**config.mk**
```make
export PLATFORM = ihp-sg13g2
export DESIGN_NAME = l2_port_arbiter
export DESIGN_NICKNAME = d
export VERILOG_FILES = /design/src/rtl/l2_arb_pkg.sv /design/src/rtl/l2_rr_arbiter.sv /design/src/rtl/l2_port_arbiter.sv
export SDC_FILE = /design/constraint.sdc
export NUM_CORES = 1
export LEC_CHECK = 0
export ABC_CLOCK_PERIOD_IN_PS = 2009
export BUFFER_PORTS_ARGS = -buffer_cell sg13g2_buf_2
export CAP_MARGIN = 10
export CORE_MARGIN = 30
export CORE_UTILIZATION = 38
export DETAILED_ROUTE_END_ITERATION = 10
export PLACE_DENSITY = 0.95
export SLEW_MARGIN = 15
export SYNTH_ARGS = -nofsm -noshare
export SYNTH_HDL_FRONTEND = slang
export SYNTH_SLANG_ARGS = --single-unit
export TNS_END_PERCENT = 1
```
**constraint.sdc**
```tcl
create_clock -name clk_i -period 2.01 [get_ports clk_i]
set_input_delay 0.1005 -clock clk_i [delete_from_list [all_inputs] [get_ports clk_i]]
set_output_delay 0.1005 -clock clk_i [all_outputs]
set_load 0.05 [all_outputs]
```
**src/rtl/l2_arb_pkg.sv**
```systemverilog
// Shared types and constants for the L2 port arbiter.
package l2_arb_pkg;

    localparam int unsigned WORD_BYTES = 4;
    localparam int unsigned ADDR_W     = 32;
    localparam int unsigned DATA_W     = 32;

    typedef struct packed {
        logic [ADDR_W-1:0]     addr;
        logic                  we;
        logic [WORD_BYTES-1:0] be;
        logic [DATA_W-1:0]     wdata;
    } l2_req_t;

    typedef struct packed {
        logic              rvalid;
        logic [DATA_W-1:0] rdata;
        logic              err;
    } l2_rsp_t;

endpackage

```
**src/rtl/l2_rr_arbiter.sv**
```systemverilog
// Round-robin request arbiter with a single-master priority override.
module l2_rr_arbiter #(
    parameter int unsigned N_MST = 2,
    localparam int unsigned IDX_W = ($clog2(N_MST) > 1) ? $clog2(N_MST) : 1
) (
    input  logic [N_MST-1:0] req,
    input  logic [IDX_W-1:0] rr_q,
    input  logic             prio_en,
    input  logic [IDX_W-1:0] prio_idx,
    output logic [N_MST-1:0] gnt,
    output logic [IDX_W-1:0] win_idx,
    output logic [IDX_W-1:0] rr_d
);

    logic        prio_hit;
    logic        found;
    int unsigned cand;

    // Override only applies to an in-range index that is actually requesting
    always_comb begin
        prio_hit = 1'b0;
        for (int unsigned i = 0; i < N_MST; i++) begin
            if (prio_en && (prio_idx == IDX_W'(i)) && req[IDX_W'(i)]) begin
                prio_hit = 1'b1;
            end
        end
    end

    always_comb begin
        gnt     = '0;
        win_idx = '0;
        rr_d    = rr_q;
        found   = 1'b0;
        cand    = 0;
        if (prio_hit) begin
            gnt[prio_idx] = 1'b1;
            win_idx       = prio_idx;
        end else begin
            for (int unsigned i = 0; i < N_MST; i++) begin
                cand = 32'(rr_q) + i;
                if (cand >= N_MST) begin
                    cand = cand - N_MST;
                end
                if (!found && req[IDX_W'(cand)]) begin
                    found              = 1'b1;
                    gnt[IDX_W'(cand)]  = 1'b1;
                    win_idx            = IDX_W'(cand);
                    rr_d               = (cand == N_MST - 1) ? '0 : IDX_W'(cand + 1);
                end
            end
        end
    end

endmodule

```
**src/rtl/l2_port_arbiter.sv**
```systemverilog
// Arbitrates N masters onto one single-port L2 SRAM with window decode and
// a one-cycle response path back to the granted master.
module l2_port_arbiter
    import l2_arb_pkg::*;
#(
    parameter int unsigned N_MST     = 2,
    parameter logic [31:0] BASE_ADDR = 32'h0000_0000,
    parameter int unsigned MEM_WORDS = 16384,
    localparam int unsigned IDX_W    = ($clog2(N_MST) > 1) ? $clog2(N_MST) : 1,
    localparam int unsigned MEM_AW   = $clog2(MEM_WORDS)
) (
    input  logic                        clk_i,
    input  logic                        rst_i,
    input  logic [N_MST-1:0]            m_req_i,
    input  logic [N_MST-1:0][31:0]      m_addr_i,
    input  logic [N_MST-1:0]            m_we_i,
    input  logic [N_MST-1:0][3:0]       m_be_i,
    input  logic [N_MST-1:0][31:0]      m_wdata_i,
    output logic [N_MST-1:0]            m_gnt_o,
    output logic [N_MST-1:0]            m_rvalid_o,
    output logic [N_MST-1:0][31:0]      m_rdata_o,
    output logic [N_MST-1:0]            m_err_o,
    input  logic                        prio_en_i,
    input  logic [IDX_W-1:0]            prio_mst_i,
    output logic                        mem_req_o,
    output logic                        mem_we_o,
    output logic [MEM_AW-1:0]           mem_addr_o,
    output logic [3:0]                  mem_be_o,
    output logic [31:0]                 mem_wdata_o,
    input  logic [31:0]                 mem_rdata_i
);

    logic [N_MST-1:0] gnt;
    logic [IDX_W-1:0] win_idx;
    logic [IDX_W-1:0] rr_q;
    logic [IDX_W-1:0] rr_d;
    l2_req_t          sel;
    logic [32:0]      offset;
    logic             hit;
    logic             any_gnt;

    logic             rsp_valid_q;
    logic [IDX_W-1:0] rsp_idx_q;
    logic             rsp_read_q;
    logic             rsp_err_q;
    l2_rsp_t          rsp [N_MST];

    l2_rr_arbiter #(
        .N_MST (N_MST)
    ) u_arb (
        .req      (m_req_i),
        .rr_q     (rr_q),
        .prio_en  (prio_en_i),
        .prio_idx (prio_mst_i),
        .gnt      (gnt),
        .win_idx  (win_idx),
        .rr_d     (rr_d)
    );

    always_comb begin
        sel.addr  = m_addr_i[win_idx];
        sel.we    = m_we_i[win_idx];
        sel.be    = m_be_i[win_idx];
        sel.wdata = m_wdata_i[win_idx];
    end

    // 33-bit offset: a borrow (addr below base) shows up in bit 32 and can never alias a hit
    assign offset  = {1'b0, sel.addr} - {1'b0, BASE_ADDR};
    assign hit     = !offset[32] && (offset < (33'(MEM_WORDS) * 33'(WORD_BYTES)));
    assign any_gnt = (|gnt) && !rst_i;
    assign m_gnt_o = rst_i ? '0 : gnt;

    always_comb begin
        mem_req_o   = 1'b0;
        mem_we_o    = 1'b0;
        mem_addr_o  = '0;
        mem_be_o    = '0;
        mem_wdata_o = '0;
        if (any_gnt && hit) begin
            mem_req_o   = 1'b1;
            mem_we_o    = sel.we;
            mem_addr_o  = offset[MEM_AW+1:2];
            mem_be_o    = sel.be;
            mem_wdata_o = sel.wdata;
        end
    end

    always_ff @(posedge clk_i or posedge rst_i) begin
        if (rst_i) begin
            rr_q        <= '0;
            rsp_valid_q <= 1'b0;
            rsp_idx_q   <= '0;
            rsp_read_q  <= 1'b0;
            rsp_err_q   <= 1'b0;
        end else begin
            rr_q        <= rr_d;
            rsp_valid_q <= any_gnt;
            rsp_idx_q   <= win_idx;
            rsp_read_q  <= !sel.we && hit;
            rsp_err_q   <= !hit;
        end
    end

    // Steer the single in-flight response to its master; everyone else sees zeros
    always_comb begin
        for (int unsigned i = 0; i < N_MST; i++) begin
            rsp[i].rvalid = rsp_valid_q && (rsp_idx_q == IDX_W'(i));
            rsp[i].err    = rsp[i].rvalid && rsp_err_q;
            rsp[i].rdata  = (rsp[i].rvalid && rsp_read_q) ? mem_rdata_i : '0;
            m_rvalid_o[i] = rsp[i].rvalid;
            m_err_o[i]    = rsp[i].err;
            m_rdata_o[i]  = rsp[i].rdata;
        end
    end

endmodule
```
* Word-level counts from Yosys, hierarchy flattened
Index checks and enable logic that the tools add are counted.
** Cells by class
- $add $sub $neg :: 5
- Magnitude comparators :: 10
- Eq/ne operators :: 2
- Multiplexer cells :: 45
- Bitwise operators :: 4
- Reduce and logical (&&, ||, !) cells :: 24
** Operator list (number)
- $mux W32 :: 11
- $eq A32 B1 Y1 const B :: 2
- $ge A32 B2 Y1 const B :: 1
- $lt A32 B17 Y1 const B :: 1
- $sub A32 B2 Y32 const B :: 1
- $mux W1 :: 22
- $logic_and A1 B1 Y1 :: 17
- $mux W14 :: 1
- $mux W4 :: 3
- $mux W2 :: 5
- $lt A1 B2 Y1 const B :: 4
- $logic_not A1 Y1 :: 4
- $demux W1 S1 :: 3
- $ge A1 B1 Y1 const B :: 3
- $not A1 Y1 :: 3
- $sub A1 B2 Y3 const B :: 1
- $add A1 B1 Y1 const B :: 2
- $add A1 B1 Y2 const B :: 1
- $ge A1 B2 Y1 const B :: 1
- $or A2 B2 Y2 :: 1
- $reduce_and A2 Y1 :: 1
- $reduce_bool A2 Y1 :: 1
- $reduce_or A2 Y1 :: 1
** Word-level totals
- Bits in registers :: 5
- Bits of input ports :: 176
- Output and inout port bits :: 122
- Logic and storage cells :: 95

* Longest topological paths before layout
Gate-level depths: netlist (run 1).
- Depth after elaboration :: 19
- Depth in mapped cells :: 6
- Mapped depth without buffers :: 4

* Modules after synthesis
A second synthesis (run 1) with hierarchy kept.
** Second synthesis, totals
- Cell total of the unflattened synthesis :: 293
- Area total of the unflattened synthesis :: 3432.8 um^2
** By module, submodules not included
- l2_port_arbiter :: instances 1, cells each 280, area an instance 3309.4 um^2, sequential area each 244.9 um^2
- l2_rr_arbiter :: instances 1, cells each 13, area an instance 123.4 um^2, sequential area each 0.0 um^2

* Worst setup path before layout (run 1)
OpenSTA, ideal clock, no wires.
- Path kind :: register to output
- From :: register rsp_valid_q
- To :: output m_rdata_o[0] (netlist name)
- Arrival :: 1.206 ns
- Required time :: 1.910 ns
- Slack :: 0.703 ns
- Cell stages (with the launch flop) :: 6
- Buffers on the path :: 2
- Cells stage by stage :: dfrbpq_1 nor2b_1 and2_1 buf_1 buf_1 and2_1
** RTL lines
- from (decl) :: line l2_port_arbiter.sv:42 : logic rsp_valid_q;
- from (signal assigned) :: line l2_port_arbiter.sv:97 : rsp_valid_q <= any_gnt;
- to (decl) :: line l2_port_arbiter.sv:21 : output logic [N_MST-1:0][31:0] m_rdata_o,

* Final worst setup path (run 1)
- From :: register rr_q
- To :: output mem_addr_o[5]
** On the way
- Cells in the longest elaborated chain, start to end :: 16
- Elaborated cells on any way between the ends :: 42
- Classes of those cells :: add/sub: 3; order compare: 7; mux: 24; bitwise: 1; reduce/logical: 7
** Ends and longest elaborated chain
- from (decl) :: line l2_port_arbiter.sv:35 : logic [IDX_W-1:0] rr_q;
- from (signal assigned) :: line l2_port_arbiter.sv:96 : rr_q <= rr_d;
- parallel branches: the longest is 15 deep, another holds $sub A32 B2 Y32
- $mux W14 (*) :: line l2_port_arbiter.sv:79 : if (any_gnt && hit) begin
- to (decl) :: line l2_port_arbiter.sv:27 : output logic [MEM_AW-1:0] mem_addr_o,
Mark *: on every way between the ends. The select of a mux whose other input is x is not followed.

==> impl_results.md, run 1 <==
- WL/cell: 30.3 um
- Clk buf depth: 2
- Via count of the first global-routing pass: 3252
- Initial DRC Count: 215
- Skew final: 1.71 ps
- GRT Residual Overflow: 0
- Startpoint types: register
- Largest cells by area after synthesis: or3_1 19%, and2_1 19%, o21ai_1 15%
- Root buffer cell: buf_4
- Metal4 WL post-DR: 598 um
- Worst EP required: 1910 ps
- Status: finished clean
- Post-CTS Resized: 0
- Layout Nets: 832
- Post-CTS setup buffer count: 0
- Synth top area share: 18.9%
- Crit Path Class: register to output pin
- Reg-to-Reg End: rsp_read_q$_DFF_PP0_
- First-pass GRT wire length: 26300 um
- RD Place Congestion: 0.672
- Tot Pwr: 0.432 mW
- Via Count: 3261
- Placed instance count: 651
- Gr usage total: 10.4%
- RSZ-0062 raised after global routing: no
- I/O pins: 298
- Detailed placer's ending HPWL: 18300 um
- Pwr/cell area: 72.0 mW/mm2
- Final core utilization: 67.1%
- Setup tns final: 0 ps
- Main combinational cell family by area after synthesis: simple AND/OR/NAND/NOR gates
- Syn_nets: 522
- Yosys reg bits: 5
- N_diodes: 0
- DRC: 0
- CP arrival: 1540 ps
- Leak: 228 nW
- FF/Latch Area: 245 um2
- Fmax: 611 MHz
- Worst setup path start: rr_q$_DFFE_PP0P_
- R2R Setup Slk: 720 ps
- CTS tree: built
- XOR/XNOR share of the synthesized area: 0%
- H-tree depth: 1
- Initial antenna violation count: 0
- CP endpoint kind: output pin
- Worst-skew pair later-pin latency: 160 ps
- Hold_sp: m_we_i[0]
- DRT Metal2 WL: 9010 um
- Worst-margin pin slew: 325 ps
- Compound-Gate Fraction of Synth Area: 16.0%
- Worst-path clk slew: 30 ps
- Post-Syn Instances: 346
- Slew HR: 87.0%
- Final instance area: 0.00600 mm2
- Setup-failing EPs final: 0
- Post-synthesis simple-gate area fraction: 53.9%
- Ratio of cells with drive above 1 in the final layout: 46.1%
- Max-fanout violation count: 0
- Final Critical Period: 1640 ps
- Largest net degree at the start of global routing: 9
- Mean area per synthesized cell: 9.89 um2
- Largest area contributor in the netlist: or3_1
- Post-synthesis sequential area ratio: 7.16%
- Synthesis-to-finish area growth: 75.3%
- N_taps: 0
- Filler cells: 492
- Die H: 155 um
- Die X: 155 um
- FF-to-FF path depth: 6
- Fin. Hold Viols: 0
- Hold Buf Count CTS: 0
- Num CTS Buffers: 3
- Hold crit path type: input pin to register
- Synth Cell Area: 0.00342 mm2
- Number of buffers added on ports: 293
- Final std cells w/o fill: 655
- Row Count: 25
- R2R Path Start: rr_q$_DFFE_PP0P_
- Max FO, Critical Path: 8
- Most instantiated cells after synthesis: 70 x and2_1, 58 x inv_1, 56 x o21ai_1, 53 x nand2_1, 51 x or3_1
- Post-synthesis mux area share: 0.583%
- Slew Limit Fails: 0
- Routed WL: 19900 um
- Count leader, synth: and2_1
- Multi-input combinational cell area: 0.00241 mm2
- Area of the core: 0.00894 mm2
- Fin crit share: 81.4%
- Setup crit end: mem_addr_o[5]
- VDD IR max: 2390 uV
- First-pass DRT Iterations: 4
- Max cap viols: 0
- Distinct cell type count after synthesis: 20
- Routed Antenna Nets: 0
- Die ar.: 0.0240 mm2
- Vias per inst: 4.98
- Starting Density: 38.3%
- Metal3 WL post-DR: 10300 um
- Synth Warn #: 1
- Post-synth top flop: dfrbpq_1
- CTS sink count: 5
- Post-Place Cell Area: 0.00595 mm2
-- registers in the layout (all words and copies together) (netlist names) --
signal / count
rsp_valid_q: 1
rr_q: 1
rsp_idx_q: 1
rsp_err_q: 1
rsp_read_q: 1
-- area by class of cell --
class,instances,share of cell area [%]
clock buffer,3,0.726
multi-input combinational,251,40.2
inverter,58,5.26
clock inverter,1,0.0907
sequential,5,4.08
timing repair buffer,337,49.7
-- logic make-up (layout without fill, tap and decap cells) --
family | Yosys count | after routing
buffers and inverters | 90 | 399
muxes | 1 | 1
and+or+nand+nor | 190 | 190
DFF | 5 | 5
AOI/OAI and AO/OA | 60 | 60
-- placed cells by master (no fill, tap or decap) --
| cell | Yosys | layout |
|---|---|---|
| nand2b_1 | 1 | 1 |
| nor4_1 | 8 | 8 |
| dfrbpq_1 | 5 | 5 |
| a22oi_1 | 1 | 1 |
| buf_4 | 0 | 3 |
| nand2b_2 | 1 | 1 |
| or2_2 | 1 | 1 |
| buf_1 | 19 | 42 |
| nand4_1 | 2 | 2 |
| or3_1 | 51 | 51 |
| and2_1 | 70 | 70 |
| mux2_2 | 1 | 1 |
| buf_2 | 7 | 295 |
| nor2b_1 | 2 | 2 |
| a21oi_1 | 3 | 3 |
| or3_2 | 1 | 1 |
| nand2_1 | 53 | 53 |
| inv_1 | 58 | 59 |
| o21ai_1 | 56 | 56 |
-- worst min path at each step --
| stage | end | cells after the start |
|---|---|---|
| 2_1_floorplan | rsp_read_q$_DFF_PP0_ | 1 |
| 3_3_place_gp | rsp_read_q$_DFF_PP0_ | 2 |
| 3_5_place_dp | rsp_read_q$_DFF_PP0_ | 2 |
| 4_1_cts | rsp_read_q$_DFF_PP0_ | 2 |
| 5_1_grt | rsp_read_q$_DFF_PP0_ | 2 |
| 6_report | rsp_read_q$_DFF_PP0_ | 2 |
-- per-stage QoR --
step | hold slack (ps) | setup slack [ps]
finish | 99.1 | 374
global route | 94.5 | 256
CTS | 93.1 | 363
detailed placement | 260 | 500
global placement | 261 | 515
floorplan | 181 | 703
-- power breakdown --
group / internal, mW / switching (mW)
combinational: 0.111 / 0.0986
sequential: 0.138 / 0.00223
clock: 0.0557 / 0.0258
-- critical path, cell delays in order, from the launching register on --
cell	delay, ps
dfrbpq_1	190
mux2_2	160
o21ai_1	190
nand2b_2	210
buf_2	170
buf_1	160
o21ai_1	120
buf_2	170
-- routing by layer --
| metal | up-vias | share of wire (%) | global-route usage, % |
|---|---|---|---|
| Metal4 | 0 | 3.0 | 0 |
| Metal2 | 1466 | 45 | 23.5 |
| Metal1 | 1710 | - | - |
| Metal3 | 85 | 52 | 18.7 |
| Metal5 | - | 0 | 0 |
No activity file was read; power rests on OpenSTA's default activity.
==> run 2, diff against run 1 <==
--- a/config.mk
+++ b/config.mk
@@ -5,13 +5,14 @@
 export SDC_FILE = /design/constraint.sdc
 export NUM_CORES = 1
 export LEC_CHECK = 0
-export ABC_CLOCK_PERIOD_IN_PS = 2009
+export ABC_AREA = 1
+export ABC_CLOCK_PERIOD_IN_PS = 1650
 export BUFFER_PORTS_ARGS = -buffer_cell sg13g2_buf_2
 export CAP_MARGIN = 10
 export CORE_MARGIN = 30
-export CORE_UTILIZATION = 38
+export CORE_UTILIZATION = 35
 export DETAILED_ROUTE_END_ITERATION = 10
-export PLACE_DENSITY = 0.95
+export PLACE_DENSITY = 0.89
 export SLEW_MARGIN = 15
 export SYNTH_ARGS = -nofsm -noshare
 export SYNTH_HDL_FRONTEND = slang
==> constraint.sdc (replaced) <==
create_clock -name clk_i -period 1.65 [get_ports clk_i]
set_input_delay 0.0825 -clock clk_i [delete_from_list [all_inputs] [get_ports clk_i]]
set_output_delay 0.0825 -clock clk_i [all_outputs]
set_load 0.05 [all_outputs]
==> run 2 against run 1 <==
Clock-buffer cell count stayed put. Via count is 0.34% higher. First-iteration DRC count is 5.6% lower. Design area is 1.6% higher. Final cell count is 7.2% higher. Clock skew is 1.0 ps lower. Non-clock buffer count is 10 lower. Register-to-register slack worse by 20 ps.
==> impl_results.md, run 2 <==
- Slew HR: 90.8%
- CTS tree: built
- Worst setup path start: rr_q$_DFFE_PP0P_
- Vias per inst: 4.66
- Slowest stage delay, CP: 200 ps
- Root buffer cell: buf_4
- Largest area contributor in the netlist: nand2_1
- N_taps: 0
- Largest net degree at the start of global routing: 9
- Final std cells w/o fill: 702
- Max-fanout violation count: 0
- Syn_nets: 571
- Worst EP required: 1570 ps
- Worst-path clk slew: 30 ps
- R2R Setup Slk: 700 ps
- Fin. Hold Viols: 0
- Gr busiest metal: Metal2
- CP arrival: 1400 ps
- R2R Path Start: rr_q$_DFFE_PP0P_
- Max FO, Critical Path: 8
- Net Sw Power: 0.402 mW
- First-pass DRT Iterations: 6
- Clk buf depth: 2
- Starting Density: 35.7%
- Gr usage total: 9.88%
- Leak: 279 nW
- Max cap viols: 0
- Setup-failing EPs final: 0
- Ratio of cells with drive above 1 in the final layout: 50.6%
- CP endpoint kind: output pin
- Register share of total power: 18.7%
- Area of the core: 0.00981 mm2
- Detailed placer's ending HPWL: 18400 um
- Via count of the first global-routing pass: 3112
- Die X: 160 um
- Skew final: 0.688 ps
- N_diodes: 0
- Worst-margin pin slew: 230 ps
- Metal2 usage: 21.6%
- Startpoint types: register
- Synthesis-to-finish area growth: 73.8%
- I/O pins: 298
- Hold crit path type: input pin to register
- GRT Residual Overflow: 0
- Pwr/cell area: 159 mW/mm2
- RSZ-0062 raised after global routing: no
- Post-synthesis sequential area ratio: 6.98%
- H-tree depth: 1
- FF-to-FF path depth: 8
- Fmax: 674 MHz
- Mean area per synthesized cell: 8.88 um2
- Synth Cell Area: 0.00351 mm2
- Sw Ratio: 41.7%
- Synth top area share: 35.6%
- Post-Syn Instances: 395
- Routed WL: 19900 um
- WL/cell: 28.3 um
- Crit-path cells: inv_1, a21oi_1, nand2_1, nand2_2, buf_1, buf_1, nand2_1, nand2_1, nor2b_2, buf_2
- First-pass GRT wire length: 26700 um
- DRC: 0
- Clock group share of total power: 11.3%
- Most frequent CP cell: nand2_1
- Metal4 usage: 0%
- Pre-CTS WS: 241 ps
- Placed instance count: 698
- Commonest non-fill, non-tap cell in the layout: buf_2
- CTS sink count: 5
- Commonest cells after routing, fill and taps aside: 300 x buf_2, 171 x nand2_1, 90 x nor2_1
- Yosys reg bits: 5
- Largest cells by area after synthesis: nand2_1 36%, nor2_1 19%, nor2b_2 18%
- Tot Pwr: 0.966 mW
- Crit Path Class: register to output pin
- Count leader, synth: nand2_1
- Number of buffers added on ports: 293
- Setup tns final: 0 ps
- Die ar.: 0.0256 mm2
- Slew Limit Fails: 0
- Final Critical Period: 1480 ps
- Num CTS Buffers: 3
- Crit-path slowest cell: dfrbpq_1
- Distinct cell type count after synthesis: 15
- Power Internal: 0.564 mW
- RD Place Congestion: 0.666
- Most instantiated cells after synthesis: 172 x nand2_1, 90 x nor2_1, 49 x nor2b_2, 41 x inv_1, 16 x buf_1
- Post-CTS setup buffer count: 0
- Initial DRC Count: 203
- Row Count: 26
- Setup crit end: mem_wdata_o[27]
- Post-synth top flop: dfrbpq_1
- Layout Nets: 879
- Via Count: 3272
- Fin crit share: 89.9%
- Status: finished clean
- VDD IR max: 3420 uV
- Synth Warn #: 1
- GR Layer Usage Metal3: 18.2%
- Worst-skew pair later-pin latency: 160 ps
- Setup slack after layout: 167 ps
- Reg-to-Reg End: rsp_read_q$_DFF_PP0_
- Comb power frac: 70.0%
- Initial antenna violation count: 0
- Die H: 160 um
- Routed Antenna Nets: 0
## run 2: worst min-delay path by stage
stage	from	end	slack [ps]	depth (start not counted)
floorplan	rst_i	rsp_valid_q$_DFF_PP0_	140	1
global placement	rst_i	rsp_valid_q$_DFF_PP0_	250	2
detailed placement	rst_i	rsp_valid_q$_DFF_PP0_	250	2
CTS	rst_i	rsp_valid_q$_DFF_PP0_	80	2
global route	rst_i	rsp_valid_q$_DFF_PP0_	80	2
finish	rst_i	rsp_valid_q$_DFF_PP0_	80	2
## run 2: worst max-delay path, delay by kind of cell, from the launching register on
kind,cells,cell delay (ps)
and+or+nand+nor,5,410
DFF,1,200
buffers and inverters,4,540
AOI/OAI and AO/OA,1,90
## run 2: kinds of logic after synthesis
| family | share of synthesized area, % |
|---|---|
| AO/OA/AOI/OAI | 1.81 |
| flip-flops | 6.98 |
| buffers and inverters | 17.7 |
| AND/OR/NAND/NOR | 73.5 |
## run 2: power groups by stage
stage                     Clock, mW  Combinational (mW)  Sequential [mW]
after floorplan                   0               0.446            0.181
after global placement            0               0.654            0.182
after detailed placement          0               0.672            0.182
after CTS                     0.110               0.673            0.181
after global routing          0.118               0.722            0.181
final                         0.109               0.676            0.181
## run 2: metrics by stage
stage | util (%) | area (um2) | hold WS, ps
4_1_cts | 62.0 | 6080 | 78.6
6_report | 62.1 | 6090 | 76.9
2_1_floorplan | - | 3510 | 144
5_1_grt | 62.1 | 6090 | 82.6
3_3_place_gp | 61.5 | 6030 | 253
3_5_place_dp | 61.5 | 6030 | 254
## run 2: final cells by class
type                       instances  area, um2
timing repair buffer             327       2920
clock inverter                     1       5.44
fill                             578       3720
sequential                         5        245
clock buffer                       3       43.5
inverter                          42        230
multi-input combinational        324       2650
## run 2: layer usage
layer   up-vias  wire length (um)
Metal5        -                35
Metal4        2               437
Metal3       70             10400
Metal2     1445              8950
Metal1     1755                 -
## run 2: repair_timing
item / CTS / global route
hold buffers: 0 / 0
endpoints found under the setup margin: 0 / 39
resized for setup: 0 / 5
